[config.mk]
export PLATFORM = ihp-sg13g2
export DESIGN_NAME = arm7tdmi_tlb_multisize_flat
export DESIGN_NICKNAME = d
export VERILOG_FILES = /design/src/rtl/arm7tdmi_tlb_multisize_if.sv /design/src/rtl/arm7tdmi_tlb_multisize.sv /design/src/flat_wrapper.sv
export SDC_FILE = /design/constraint.sdc
export NUM_CORES = 2
export LEC_CHECK = 0
export BUFFER_PORTS_ARGS = -buffer_cell sg13g2_buf_2
export CAP_MARGIN = 20
export CORE_MARGIN = 35
export CORE_UTILIZATION = 40
export CTS_CLUSTER_SIZE = 4
export DETAILED_ROUTE_END_ITERATION = 10
export GPL_TIMING_DRIVEN = 0
export PLACE_DENSITY = 0.58
export SKIP_CTS_REPAIR_TIMING = 1
export SLEW_MARGIN = 20
export SYNTH_ARGS = -nofsm -noshare
export SYNTH_HDL_FRONTEND = slang
export SYNTH_SLANG_ARGS = --single-unit
[constraint.sdc]
create_clock -name clk -period 30.3 [get_ports clk]
set_input_delay 6.06 -clock clk [delete_from_list [all_inputs] [get_ports clk]]
set_output_delay 6.06 -clock clk [all_outputs]
set_load 0.1 [all_outputs]
[src/rtl/arm7tdmi_tlb_multisize_if.sv]
`default_nettype none
// +----------------------------------------------------------------------------+
// | arm7tdmi_tlb_multisize_if                                                  |
// | Lookup/response, walker-fill, flush and statistics bundle for the TLB.     |
// | Rev 1.0                                                                    |
// +----------------------------------------------------------------------------+
interface arm7tdmi_tlb_multisize_if #(
  parameter int ADDR_WIDTH = 32,
  parameter int ASID_WIDTH = 8,
  parameter int CNT_WIDTH  = 32
);
  logic                  lookup_valid;
  logic                  lookup_ready;
  logic [ADDR_WIDTH-1:0] lookup_vaddr;
  logic [ASID_WIDTH-1:0] lookup_asid;
  logic                  resp_valid;
  logic                  resp_hit;
  logic [ADDR_WIDTH-1:0] resp_paddr;
  logic [1:0]            resp_size;
  logic [1:0]            resp_ap;
  logic [3:0]            resp_domain;
  logic [1:0]            resp_cb;
  logic                  fill_valid;
  logic [ADDR_WIDTH-1:0] fill_vaddr;
  logic [ADDR_WIDTH-1:0] fill_paddr;
  logic [1:0]            fill_size;
  logic [ASID_WIDTH-1:0] fill_asid;
  logic                  fill_global;
  logic [1:0]            fill_ap;
  logic [3:0]            fill_domain;
  logic [1:0]            fill_cb;
  logic                  flush_all;
  logic                  flush_va;
  logic [ADDR_WIDTH-1:0] flush_addr;
  logic                  flush_asid;
  logic [ASID_WIDTH-1:0] flush_asid_val;
  logic                  busy;
  logic [CNT_WIDTH-1:0]  hit_count;
  logic [CNT_WIDTH-1:0]  miss_count;

  modport master (
    output lookup_valid, lookup_vaddr, lookup_asid,
    output fill_valid, fill_vaddr, fill_paddr, fill_size, fill_asid, fill_global,
    output fill_ap, fill_domain, fill_cb,
    output flush_all, flush_va, flush_addr, flush_asid, flush_asid_val,
    input  lookup_ready, resp_valid, resp_hit, resp_paddr, resp_size, resp_ap,
    input  resp_domain, resp_cb, busy, hit_count, miss_count
  );

  modport slave (
    input  lookup_valid, lookup_vaddr, lookup_asid,
    input  fill_valid, fill_vaddr, fill_paddr, fill_size, fill_asid, fill_global,
    input  fill_ap, fill_domain, fill_cb,
    input  flush_all, flush_va, flush_addr, flush_asid, flush_asid_val,
    output lookup_ready, resp_valid, resp_hit, resp_paddr, resp_size, resp_ap,
    output resp_domain, resp_cb, busy, hit_count, miss_count
  );
endinterface
`default_nettype wire

[src/rtl/arm7tdmi_tlb_multisize.sv]
`default_nettype none
// +----------------------------------------------------------------------------+
// | arm7tdmi_tlb_multisize                                                     |
// | ASID-tagged fully-associative TLB holding section/large/small/tiny maps.   |
// | Rev 1.0                                                                    |
// +----------------------------------------------------------------------------+
module arm7tdmi_tlb_multisize #(
  parameter int TLB_ENTRIES = 8,
  parameter int ADDR_WIDTH  = 32,
  parameter int ASID_WIDTH  = 8,
  parameter int CNT_WIDTH   = 32
) (
  input wire logic clk,
  input wire logic rst,
  arm7tdmi_tlb_multisize_if.slave bus
);
  localparam int IDX_W = (TLB_ENTRIES > 1) ? $clog2(TLB_ENTRIES) : 1;
  localparam logic [IDX_W-1:0] LAST_IDX = IDX_W'(TLB_ENTRIES - 1);
  localparam logic [0:0] ST_IDLE = 1'b0;
  localparam logic [0:0] ST_WALK = 1'b1;
  localparam logic [CNT_WIDTH-1:0] CNT_MAX = {CNT_WIDTH{1'b1}};

  // Tags and PAs are kept full width with the page-offset bits forced to zero.
  logic                  valid_q  [TLB_ENTRIES];
  logic                  valid_d  [TLB_ENTRIES];
  logic [ADDR_WIDTH-1:0] tag_q    [TLB_ENTRIES];
  logic [ADDR_WIDTH-1:0] tag_d    [TLB_ENTRIES];
  logic [ADDR_WIDTH-1:0] pa_q     [TLB_ENTRIES];
  logic [ADDR_WIDTH-1:0] pa_d     [TLB_ENTRIES];
  logic [1:0]            size_q   [TLB_ENTRIES];
  logic [1:0]            size_d   [TLB_ENTRIES];
  logic [ASID_WIDTH-1:0] asid_q   [TLB_ENTRIES];
  logic [ASID_WIDTH-1:0] asid_d   [TLB_ENTRIES];
  logic                  global_q [TLB_ENTRIES];
  logic                  global_d [TLB_ENTRIES];
  logic [1:0]            ap_q     [TLB_ENTRIES];
  logic [1:0]            ap_d     [TLB_ENTRIES];
  logic [3:0]            dom_q    [TLB_ENTRIES];
  logic [3:0]            dom_d    [TLB_ENTRIES];
  logic [1:0]            cb_q     [TLB_ENTRIES];
  logic [1:0]            cb_d     [TLB_ENTRIES];

  logic [0:0]            state_q, state_d;
  logic [IDX_W-1:0]      walk_idx_q, walk_idx_d;
  logic [ASID_WIDTH-1:0] walk_asid_q, walk_asid_d;
  logic [IDX_W-1:0]      rr_q, rr_d;

  logic                  resp_valid_q, resp_valid_d;
  logic                  resp_hit_q, resp_hit_d;
  logic [ADDR_WIDTH-1:0] resp_paddr_q, resp_paddr_d;
  logic [1:0]            resp_size_q, resp_size_d;
  logic [1:0]            resp_ap_q, resp_ap_d;
  logic [3:0]            resp_domain_q, resp_domain_d;
  logic [1:0]            resp_cb_q, resp_cb_d;
  logic [CNT_WIDTH-1:0]  hit_count_q, hit_count_d;
  logic [CNT_WIDTH-1:0]  miss_count_q, miss_count_d;

  logic                  busy;
  logic                  lookup_fire;
  logic                  lk_hit;
  logic [IDX_W-1:0]      lk_idx;
  logic [ADDR_WIDTH-1:0] lk_mask;
  logic [ADDR_WIDTH-1:0] fill_tag;
  logic [ADDR_WIDTH-1:0] fill_mask;
  logic                  fill_same, fill_free, fill_use_rr;
  logic [IDX_W-1:0]      fill_same_idx, fill_free_idx, fill_idx;

  function automatic logic [ADDR_WIDTH-1:0] size_mask(input logic [1:0] sz);
    case (sz)
      2'b00:   size_mask = {ADDR_WIDTH{1'b1}} << 20;
      2'b01:   size_mask = {ADDR_WIDTH{1'b1}} << 16;
      2'b10:   size_mask = {ADDR_WIDTH{1'b1}} << 12;
      default: size_mask = {ADDR_WIDTH{1'b1}} << 10;
    endcase
  endfunction

  assign busy        = (state_q == ST_WALK);
  assign lookup_fire = bus.lookup_valid && !busy;

  // Descending scan so the lowest matching index wins.
  always_comb begin
    lk_hit = 1'b0;
    lk_idx = '0;
    for (int i = TLB_ENTRIES - 1; i >= 0; i--) begin
      if (valid_q[i] && ((bus.lookup_vaddr & size_mask(size_q[i])) == tag_q[i]) &&
          (global_q[i] || (asid_q[i] == bus.lookup_asid))) begin
        lk_hit = 1'b1;
        lk_idx = IDX_W'(i);
      end
    end
  end

  always_comb begin
    lk_mask       = size_mask(size_q[lk_idx]);
    resp_valid_d  = lookup_fire;
    resp_hit_d    = lookup_fire && lk_hit;
    resp_paddr_d  = '0;
    resp_size_d   = '0;
    resp_ap_d     = '0;
    resp_domain_d = '0;
    resp_cb_d     = '0;
    if (resp_hit_d) begin
      resp_paddr_d  = (pa_q[lk_idx] & lk_mask) | (bus.lookup_vaddr & ~lk_mask);
      resp_size_d   = size_q[lk_idx];
      resp_ap_d     = ap_q[lk_idx];
      resp_domain_d = dom_q[lk_idx];
      resp_cb_d     = cb_q[lk_idx];
    end
    hit_count_d  = hit_count_q;
    miss_count_d = miss_count_q;
    if (lookup_fire && lk_hit && (hit_count_q != CNT_MAX))
      hit_count_d = hit_count_q + CNT_WIDTH'(1);
    if (lookup_fire && !lk_hit && (miss_count_q != CNT_MAX))
      miss_count_d = miss_count_q + CNT_WIDTH'(1);
  end

  // Fill target: exact remap first, then lowest free slot, then round-robin victim.
  always_comb begin
    fill_mask     = size_mask(bus.fill_size);
    fill_tag      = bus.fill_vaddr & fill_mask;
    fill_same     = 1'b0;
    fill_same_idx = '0;
    fill_free     = 1'b0;
    fill_free_idx = '0;
    for (int i = TLB_ENTRIES - 1; i >= 0; i--) begin
      if (valid_q[i] && (size_q[i] == bus.fill_size) && (tag_q[i] == fill_tag) &&
          (global_q[i] ? bus.fill_global
                       : (!bus.fill_global && (asid_q[i] == bus.fill_asid)))) begin
        fill_same     = 1'b1;
        fill_same_idx = IDX_W'(i);
      end
      if (!valid_q[i]) begin
        fill_free     = 1'b1;
        fill_free_idx = IDX_W'(i);
      end
    end
    fill_use_rr = !fill_same && !fill_free;
    if (fill_same)      fill_idx = fill_same_idx;
    else if (fill_free) fill_idx = fill_free_idx;
    else                fill_idx = rr_q;
  end

  always_comb begin
    valid_d     = valid_q;
    tag_d       = tag_q;
    pa_d        = pa_q;
    size_d      = size_q;
    asid_d      = asid_q;
    global_d    = global_q;
    ap_d        = ap_q;
    dom_d       = dom_q;
    cb_d        = cb_q;
    state_d     = state_q;
    walk_idx_d  = walk_idx_q;
    walk_asid_d = walk_asid_q;
    rr_d        = rr_q;
    if (bus.flush_all) begin
      for (int i = 0; i < TLB_ENTRIES; i++) valid_d[i] = 1'b0;
      rr_d       = '0;
      state_d    = ST_IDLE;
      walk_idx_d = '0;
    end else if (state_q == ST_WALK) begin
      if (!global_q[walk_idx_q] && (asid_q[walk_idx_q] == walk_asid_q))
        valid_d[walk_idx_q] = 1'b0;
      if (walk_idx_q == LAST_IDX) begin
        state_d    = ST_IDLE;
        walk_idx_d = '0;
      end else begin
        walk_idx_d = walk_idx_q + IDX_W'(1);
      end
    end else if (bus.flush_asid) begin
      state_d     = ST_WALK;
      walk_idx_d  = '0;
      walk_asid_d = bus.flush_asid_val;
    end else if (bus.flush_va) begin
      for (int i = 0; i < TLB_ENTRIES; i++)
        if ((bus.flush_addr & size_mask(size_q[i])) == tag_q[i]) valid_d[i] = 1'b0;
    end else if (bus.fill_valid) begin
      valid_d[fill_idx]  = 1'b1;
      tag_d[fill_idx]    = fill_tag;
      pa_d[fill_idx]     = bus.fill_paddr & fill_mask;
      size_d[fill_idx]   = bus.fill_size;
      asid_d[fill_idx]   = bus.fill_asid;
      global_d[fill_idx] = bus.fill_global;
      ap_d[fill_idx]     = bus.fill_ap;
      dom_d[fill_idx]    = bus.fill_domain;
      cb_d[fill_idx]     = bus.fill_cb;
      if (fill_use_rr) rr_d = (rr_q == LAST_IDX) ? '0 : rr_q + IDX_W'(1);
    end
  end

  always_ff @(posedge clk or posedge rst) begin
    if (rst) begin
      for (int i = 0; i < TLB_ENTRIES; i++) begin
        valid_q[i]  <= 1'b0;
        tag_q[i]    <= '0;
        pa_q[i]     <= '0;
        size_q[i]   <= '0;
        asid_q[i]   <= '0;
        global_q[i] <= 1'b0;
        ap_q[i]     <= '0;
        dom_q[i]    <= '0;
        cb_q[i]     <= '0;
      end
      state_q       <= ST_IDLE;
      walk_idx_q    <= '0;
      walk_asid_q   <= '0;
      rr_q          <= '0;
      resp_valid_q  <= 1'b0;
      resp_hit_q    <= 1'b0;
      resp_paddr_q  <= '0;
      resp_size_q   <= '0;
      resp_ap_q     <= '0;
      resp_domain_q <= '0;
      resp_cb_q     <= '0;
      hit_count_q   <= '0;
      miss_count_q  <= '0;
    end else begin
      valid_q       <= valid_d;
      tag_q         <= tag_d;
      pa_q          <= pa_d;
      size_q        <= size_d;
      asid_q        <= asid_d;
      global_q      <= global_d;
      ap_q          <= ap_d;
      dom_q         <= dom_d;
      cb_q          <= cb_d;
      state_q       <= state_d;
      walk_idx_q    <= walk_idx_d;
      walk_asid_q   <= walk_asid_d;
      rr_q          <= rr_d;
      resp_valid_q  <= resp_valid_d;
      resp_hit_q    <= resp_hit_d;
      resp_paddr_q  <= resp_paddr_d;
      resp_size_q   <= resp_size_d;
      resp_ap_q     <= resp_ap_d;
      resp_domain_q <= resp_domain_d;
      resp_cb_q     <= resp_cb_d;
      hit_count_q   <= hit_count_d;
      miss_count_q  <= miss_count_d;
    end
  end

  assign bus.lookup_ready = !busy;
  assign bus.busy         = busy;
  assign bus.resp_valid   = resp_valid_q;
  assign bus.resp_hit     = resp_hit_q;
  assign bus.resp_paddr   = resp_paddr_q;
  assign bus.resp_size    = resp_size_q;
  assign bus.resp_ap      = resp_ap_q;
  assign bus.resp_domain  = resp_domain_q;
  assign bus.resp_cb      = resp_cb_q;
  assign bus.hit_count    = hit_count_q;
  assign bus.miss_count   = miss_count_q;
endmodule
`default_nettype wire

[src/flat_wrapper.sv]
// flat-port wrapper written by rule: the top's interface ports become plain ports
module arm7tdmi_tlb_multisize_flat 
#(
  parameter int TLB_ENTRIES = 8,
  parameter int ADDR_WIDTH  = 32,
  parameter int ASID_WIDTH  = 8,
  parameter int CNT_WIDTH   = 32
)
  (clk, rst, bus_lookup_valid, bus_lookup_vaddr, bus_lookup_asid, bus_fill_valid, bus_fill_vaddr, bus_fill_paddr, bus_fill_size, bus_fill_asid, bus_fill_global, bus_fill_ap, bus_fill_domain, bus_fill_cb, bus_flush_all, bus_flush_va, bus_flush_addr, bus_flush_asid, bus_flush_asid_val, bus_lookup_ready, bus_resp_valid, bus_resp_hit, bus_resp_paddr, bus_resp_size, bus_resp_ap, bus_resp_domain, bus_resp_cb, bus_busy, bus_hit_count, bus_miss_count);
  arm7tdmi_tlb_multisize_if #(.ADDR_WIDTH(ADDR_WIDTH), .ASID_WIDTH(ASID_WIDTH), .CNT_WIDTH(CNT_WIDTH)) bus_i ();
  input wire logic clk;
  input wire logic rst;
  input wire logic [$bits(bus_i.lookup_valid)-1:0] bus_lookup_valid;
  input wire logic [$bits(bus_i.lookup_vaddr)-1:0] bus_lookup_vaddr;
  input wire logic [$bits(bus_i.lookup_asid)-1:0] bus_lookup_asid;
  input wire logic [$bits(bus_i.fill_valid)-1:0] bus_fill_valid;
  input wire logic [$bits(bus_i.fill_vaddr)-1:0] bus_fill_vaddr;
  input wire logic [$bits(bus_i.fill_paddr)-1:0] bus_fill_paddr;
  input wire logic [$bits(bus_i.fill_size)-1:0] bus_fill_size;
  input wire logic [$bits(bus_i.fill_asid)-1:0] bus_fill_asid;
  input wire logic [$bits(bus_i.fill_global)-1:0] bus_fill_global;
  input wire logic [$bits(bus_i.fill_ap)-1:0] bus_fill_ap;
  input wire logic [$bits(bus_i.fill_domain)-1:0] bus_fill_domain;
  input wire logic [$bits(bus_i.fill_cb)-1:0] bus_fill_cb;
  input wire logic [$bits(bus_i.flush_all)-1:0] bus_flush_all;
  input wire logic [$bits(bus_i.flush_va)-1:0] bus_flush_va;
  input wire logic [$bits(bus_i.flush_addr)-1:0] bus_flush_addr;
  input wire logic [$bits(bus_i.flush_asid)-1:0] bus_flush_asid;
  input wire logic [$bits(bus_i.flush_asid_val)-1:0] bus_flush_asid_val;
  output wire logic [$bits(bus_i.lookup_ready)-1:0] bus_lookup_ready;
  output wire logic [$bits(bus_i.resp_valid)-1:0] bus_resp_valid;
  output wire logic [$bits(bus_i.resp_hit)-1:0] bus_resp_hit;
  output wire logic [$bits(bus_i.resp_paddr)-1:0] bus_resp_paddr;
  output wire logic [$bits(bus_i.resp_size)-1:0] bus_resp_size;
  output wire logic [$bits(bus_i.resp_ap)-1:0] bus_resp_ap;
  output wire logic [$bits(bus_i.resp_domain)-1:0] bus_resp_domain;
  output wire logic [$bits(bus_i.resp_cb)-1:0] bus_resp_cb;
  output wire logic [$bits(bus_i.busy)-1:0] bus_busy;
  output wire logic [$bits(bus_i.hit_count)-1:0] bus_hit_count;
  output wire logic [$bits(bus_i.miss_count)-1:0] bus_miss_count;
  assign bus_i.lookup_valid = bus_lookup_valid;
  assign bus_i.lookup_vaddr = bus_lookup_vaddr;
  assign bus_i.lookup_asid = bus_lookup_asid;
  assign bus_i.fill_valid = bus_fill_valid;
  assign bus_i.fill_vaddr = bus_fill_vaddr;
  assign bus_i.fill_paddr = bus_fill_paddr;
  assign bus_i.fill_size = bus_fill_size;
  assign bus_i.fill_asid = bus_fill_asid;
  assign bus_i.fill_global = bus_fill_global;
  assign bus_i.fill_ap = bus_fill_ap;
  assign bus_i.fill_domain = bus_fill_domain;
  assign bus_i.fill_cb = bus_fill_cb;
  assign bus_i.flush_all = bus_flush_all;
  assign bus_i.flush_va = bus_flush_va;
  assign bus_i.flush_addr = bus_flush_addr;
  assign bus_i.flush_asid = bus_flush_asid;
  assign bus_i.flush_asid_val = bus_flush_asid_val;
  assign bus_lookup_ready = bus_i.lookup_ready;
  assign bus_resp_valid = bus_i.resp_valid;
  assign bus_resp_hit = bus_i.resp_hit;
  assign bus_resp_paddr = bus_i.resp_paddr;
  assign bus_resp_size = bus_i.resp_size;
  assign bus_resp_ap = bus_i.resp_ap;
  assign bus_resp_domain = bus_i.resp_domain;
  assign bus_resp_cb = bus_i.resp_cb;
  assign bus_busy = bus_i.busy;
  assign bus_hit_count = bus_i.hit_count;
  assign bus_miss_count = bus_i.miss_count;
  arm7tdmi_tlb_multisize #(.TLB_ENTRIES(TLB_ENTRIES), .ADDR_WIDTH(ADDR_WIDTH), .ASID_WIDTH(ASID_WIDTH), .CNT_WIDTH(CNT_WIDTH)) u_core (.clk(clk), .rst(rst), .bus(bus_i));
endmodule
# == Word-level counts from Yosys, hierarchy flattened ==
# Cells that the tools add are included.
# op_classes
order_cmp,5
eq_ne,86
n_mux,175
addsub,4
n_bitwise,32
n_reduce_logical,96
# op_table
cell,count
$mux W32,36
$eq A32 B32 Y1,24
$and A32 B32 Y32,20
$pmux W20 S3,10
$bwmux W256,2
$eq A8 B8 Y1,17
$mux W3,37
$bmux W32 S3,1
$demux W32 S3,1
$mux W8,9
$add A32 B1 Y32 const B,2
$bwmux W64,1
$ne A32 B32 Y1 const B,2
$logic_and A1 B1 Y1,57
$bwmux W16,3
$mux W1,48
$bwmux W32,1
$ne A4 B2 Y1 const B,8
$not A32 Y32,1
$or A32 B32 Y32,1
$reduce_and A4 Y1,8
$bmux W8 S3,1
$demux W8 S3,1
$eq A2 B1 Y1 const B,10
other kinds (31),97
# word_totals
in_bits,170
out_inout_bits,110
regBits,795
word_cells,483

# == Longest topological paths before layout ==
# logic_depth
ltp_word,26
mapped_depth,21
depth_no_buf,13

# == Worst setup path before layout ==
# No wires, ideal clock.
# synth_timing
path_kind,input port to flip-flop
start,in bus_lookup_asid[2]
end,"reg u_core.resp_paddr_q[19], in the netlist u_core.bus.resp_paddr[19]"
cell_stages,17
required_time_ns,30.176
path_buffers,4
t_arrival_ns,7.936
setup_ns,0.124
slack_ns,22.239
cell_sequence,buf_8 -> xor2_1 -> nor4_1 -> a21oi_1 -> nor4_1 -> and3_2 -> buf_4 -> nor2_2 -> a221oi_1 -> buf_4 -> a21o_1 -> nand4_1 -> nor2_2 -> nor2_2 -> buf_8 -> or4_1 -> a21oi_2
# synth_via
elab_chain_len,21
word_cells_on_any_way,57
cone_classes,10 x eq/ne; 24 x mux; 5 x bitwise; 18 x reduce/logical
# synth_lines
item,line,text
"start, declared",flat_wrapper.sv:15,input wire logic [$bits(bus_i.lookup_asid)-1:0] bus_lookup_asid;
$eq A8 B8 Y1,arm7tdmi_tlb_multisize.sv:86,(global_q[i] || (asid_q[i] == bus.lookup_asid))) begin
$logic_or A1 B1 Y1,arm7tdmi_tlb_multisize.sv:86,
$logic_and A1 B1 Y1,arm7tdmi_tlb_multisize.sv:85,if (valid_q[i] && ((bus.lookup_vaddr & size_mask(size_q[i])) == tag_q[i]) &&
$mux W3 (8 in a row),arm7tdmi_tlb_multisize.sv:85,
$not A3 Y4 (implied by the code),"arm7tdmi_tlb_multisize.sv:94, arm7tdmi_tlb_multisize.sv:103",
$bmux W2 S3,arm7tdmi_tlb_multisize.sv:94,lk_mask = size_mask(size_q[lk_idx]);
$mux W2 (implied by the code) (2 in a row),arm7tdmi_tlb_multisize.sv:94,
"$eq A2 B2 Y1, or another cell as far along",arm7tdmi_tlb_multisize.sv:69,case (sz)
$pmux W20 S3,arm7tdmi_tlb_multisize.sv:69,
$not A32 Y32,arm7tdmi_tlb_multisize.sv:103,resp_paddr_d = (pa_q[lk_idx] & lk_mask) | (bus.lookup_vaddr & ~lk_mask);
$and A32 B32 Y32,arm7tdmi_tlb_multisize.sv:103,
$or A32 B32 Y32,arm7tdmi_tlb_multisize.sv:103,
$mux W32 (*),arm7tdmi_tlb_multisize.sv:102,if (resp_hit_d) begin
via u_core.resp_paddr_d[19],arm7tdmi_tlb_multisize.sv:50,"logic [ADDR_WIDTH-1:0] resp_paddr_q, resp_paddr_d;"
"end signal, assigned",arm7tdmi_tlb_multisize.sv:234,resp_paddr_q <= resp_paddr_d;
"end, declared",arm7tdmi_tlb_multisize.sv:50,
# Mark *: on every way through the listed nets, which the timed path passes. The rest lies on a longest branch. The select of a mux whose other input is x is not followed.
# A chain may end at the register's enable or synchronous reset.

# == Worst setup path in the final report ==
# layout_timing
start,in bus_fill_size[0]
end,reg u_core.tag_q[127] (netlist bit)
# layout_via
elab_chain_len,21
word_cells_on_any_way,69
cone_classes,2 x order compare; 18 x eq/ne; 21 x mux; 2 x bitwise; 26 x reduce/logical
# layout_lines
item,line,text
"start, declared",flat_wrapper.sv:19,input wire logic [$bits(bus_i.fill_size)-1:0] bus_fill_size;
"$eq A2 B2 Y1, or another cell as far along",arm7tdmi_tlb_multisize.sv:69,
$pmux W20 S3,arm7tdmi_tlb_multisize.sv:69,
$and A32 B32 Y32,arm7tdmi_tlb_multisize.sv:120,fill_tag = bus.fill_vaddr & fill_mask;
$eq A32 B32 Y1,arm7tdmi_tlb_multisize.sv:126,if (valid_q[i] && (size_q[i] == bus.fill_size) && (tag_q[i] == fill_tag) &&
$logic_and A1 B1 Y1 (2 in a row),arm7tdmi_tlb_multisize.sv:126,
$mux W3 or $mux W1 (tied branches) (8 in a row),arm7tdmi_tlb_multisize.sv:126,
$mux W3 (*),arm7tdmi_tlb_multisize.sv:138,if (fill_same) fill_idx = fill_same_idx;
$not A3 Y4 (implied by the code) (*),arm7tdmi_tlb_multisize.sv:180,tag_d[fill_idx] = fill_tag;
$ge A4 B4 Y1 (implied by the code) or $lt A4 B1 Y1 (tied branches),arm7tdmi_tlb_multisize.sv:180,
$logic_and A1 B1 Y1 (implied by the code),arm7tdmi_tlb_multisize.sv:180,
$mux W32 (implied by the code),arm7tdmi_tlb_multisize.sv:180,
$demux W32 S3 (*),arm7tdmi_tlb_multisize.sv:180,
$bwmux W256 (*),arm7tdmi_tlb_multisize.sv:180,
"end signal, assigned",arm7tdmi_tlb_multisize.sv:220,tag_q <= tag_d;
"end, declared",arm7tdmi_tlb_multisize.sv:26,logic [ADDR_WIDTH-1:0] tag_q [TLB_ENTRIES];
# Every way passes the cells marked *; elsewhere a longest branch is shown, timed or not.

==> out/qor.csv <==
metric,value,unit
GRT overflow,0,
slack of the critical path,19.83,ns
net switching power,0.5352,mW
Critical Path Start Type,input port,
pre-CTS setup slack,19.55,ns
largest net degree at the start of global routing,17,
top cell type's share of synthesized area,41.14,%
top post-synthesis cells by area,"dfrbpq_1 41%, mux2_1 13%, xor2_1 6.2%",
Placed Cells,4697,
DRC,0,
PnR Total Power,2.823,mW
All-Layer GR Usage,11.96,%
fin cells,4908,
Crit Path Class,in2reg,
Setup-failing EPs final,0,
pins over their fanout limit,1,
Reg power frac,42.1,%
share of cells above drive strength 1,16.47,%
Crit path top cell by count,buf_1,
mean post-synth cell area,17.97,sq um
CORE AREA,187200,sq um
post-route minimum period,10.47,ns
Pre-antenna DRT Iters,5,
MaxCap Viol Count,0,
final WL,244.4,mm
Pint,2.281,mW
P&R area growth vs syn,17.61,%
clk sinks,635,
fin area,88930,sq um
"Primary FF master, synth",dfrbpq_1,
Worst Path Required,30.59,ns
"count leader, synth",dfrbpq_1,
Peak VDD IR,642.4,uV
worst path cell trace,buf_2 > buf_16 > buf_1 > buf_8 > buf_1 > buf_8 > buf_1 > buf_1 > buf_1 > a21o_1 > nand3_1 > or4_1 > nand2_1 > nor2_1 > and2_1 > buf_4 > nand2_2 > nor2_1 > nand2_2 > buf_8 > buf_1 > buf_8 > buf_1 > mux2_1,
cell taking the most area after synthesis,dfrbpq_1,
initial antenna violation count,2,
Final #Nets,5077,
row count,114,
RePlAce Congestion,0.6452,
CTS buffer count,208,
Worst path top cell family by delay,buffers and inverters,
Seq cells post-synth,635,
DPL Wire Length,195.2,mm
Synth Instances,4207,
first-pass GRT wire length,330.0,mm
setup_tns,0,ns
CP max stage cell,buf_1,
final worst-path cycle share,34.56,%
die height,504.8,um
Leakage,6844,nW
WP data arrival,10.76,ns
# Taps,0,
area post-placement,79430,sq um
Ports,280,
Fill cells,10618,
"slowest stage delay, CP",0.50,ns
synthesized area,75610,sq um
Starting Density,40.39,%
"Hold Vio Cnt, Final",0,
DR vias,35507,
Hold Path Class,reg2reg,
H-tree depth,5,
Setup crit end kind,register,
reg2reg setup slack,25.96,ns
post-route ant nets,0,
Worst-Skew Late Latency,0.42,ns
vias in the first global route,34542,
Worst Skew,0.01833,ns
initial DRC count,3370,
"Max FO, Critical Path",8,
leading cell types by count after synthesis,"635 x dfrbpq_1, 537 x mux2_1, 323 x xor2_1",
die width,504.8,um
Slew @ Worst Pin,0.6982,ns
syn nets,4377,
switch share,18.96,%
pwr/cell area,31.74,nW/um^2
sequential cell area fraction in the yosys report,41.14,%
status,"complete, but fails checks",
Via-to-Cell Ratio,7.235,
Die Area,254800,sq um
CTS tree,done,
Logic pwr share,9.1,%
clock-pin slew on the worst setup and hold paths,0.02,ns
Clock Power Share,48.7,%
WP buf/inv,14,
max_slew headroom,72.15,%
Port Buffers,146,
final max-slew violation count,0,
distinct cell type count after synthesis,43,
Clock Path Buffers,4,
synth warn,1,
CTS root buffer,buf_16,
Routed wire per std cell,49.80,um
FMAX,95.49,MHz
failing checks,max-fanout violations,
RSZ-0062 raised after global routing,no,
## stage by stage
stage / utilization, % / hold WS (ns)
after floorplan: - / 0.2941
after global placement: 41.10 / 0.2798
after detailed placement: 42.43 / 0.2846
after CTS: 47.50 / 0.2900
after global routing: 47.51 / 0.3009
final: 47.51 / 0.2863
## flip-flops by register name (all words and copies together) (netlist names), 2 cells and up
| register | count |
|---|---|
| u_core.bus.hit_count | 32 |
| u_core.bus.miss_count | 32 |
| u_core.ap_q | 16 |
| u_core.bus.resp_ap | 2 |
| u_core.dom_q | 32 |
| u_core.cb_q | 16 |
| u_core.valid_q | 8 |
| u_core.bus.resp_size | 2 |
| u_core.pa_q | 176 |
| u_core.global_q | 8 |
| u_core.bus.resp_cb | 2 |
| u_core.rr_q | 3 |
| u_core.tag_q | 176 |
| u_core.walk_idx_q | 3 |
| u_core.walk_asid_q | 8 |
| u_core.asid_q | 64 |
| u_core.bus.resp_paddr | 32 |
| u_core.size_q | 16 |
| u_core.bus.resp_domain | 4 |
## placed cells by master (no fill, tap or decap), types with 9 or more instances in the layout
master / count
xnor2_1: 238
buf_8: 101
a22oi_1: 89
buf_1: 592
nand3_1: 103
mux4_1: 51
buf_16: 224
nor2_2: 9
nand4_1: 103
and4_1: 26
nor4_1: 102
nor2_1: 188
buf_2: 312
nand2b_1: 92
nor4_2: 9
a221oi_1: 40
a21o_1: 25
nand2_1: 196
mux2_1: 537
or2_1: 30
inv_1: 98
xor2_1: 323
nor2b_1: 61
or4_1: 15
o21ai_1: 216
dfrbpq_1: 635
and2_1: 79
nor3_1: 61
and3_1: 21
buf_4: 122
a21oi_1: 144
nand3b_1: 30
## per-layer routing
metal	vias up	GRT usage, %	routed length [um]
Metal5	-	0.4778	4043
Metal4	231	2.024	23680
Metal3	2203	19.55	109000
Metal2	16773	26.55	107800
Metal1	16300	-	-
## power by group through the flow
stage / Sequential (mW) / Combinational (mW) / Clock (mW)
global placement: 1.25 / 0.238 / 0
floorplan: 1.25 / 0.161 / 0
global route: 1.19 / 0.272 / 1.41
detailed placement: 1.20 / 0.250 / 0
finish: 1.19 / 0.258 / 1.38
CTS: 1.19 / 0.252 / 1.37
## final timing paths
kind,end,cells after the start,start
hold reg to reg,u_core.bus.hit_count[1],1,u_core.bus.hit_count[1]
setup reg to reg,u_core.bus.resp_domain[2],21,u_core.size_q[3]
hold / removal,u_core.bus.hit_count[1],1,u_core.bus.hit_count[1]
min in group asynchronous,u_core.pa_q[49],4,rst
max in group asynchronous,u_core.tag_q[116],9,rst
setup / recovery,u_core.tag_q[127],24,bus_fill_size[0]
## logic make-up after synthesis
kind of cell    synth area share (%)
buf+inv                        11.55
mux                            15.46
xor+xnor                       10.77
flops                          41.14
simple gates                   14.18
compound gates                 6.899
## area by class of cell
cell class / count / area [sq um] / share of cell area, %
multi-input combinational: 2816 / 35770 / 40.23
timing repair buffer: 490 / 3821 / 4.297
inverter: 104 / 593.3 / 0.6672
clock buffer: 209 / 9480 / 10.66
sequential: 635 / 31110 / 34.98
clock inverter: 1 / 5.443 / 0.006121
buffer: 652 / 8139 / 9.153
antenna: 1 / 5.443 / 0.006121
(Power assumes the default switching activity.)
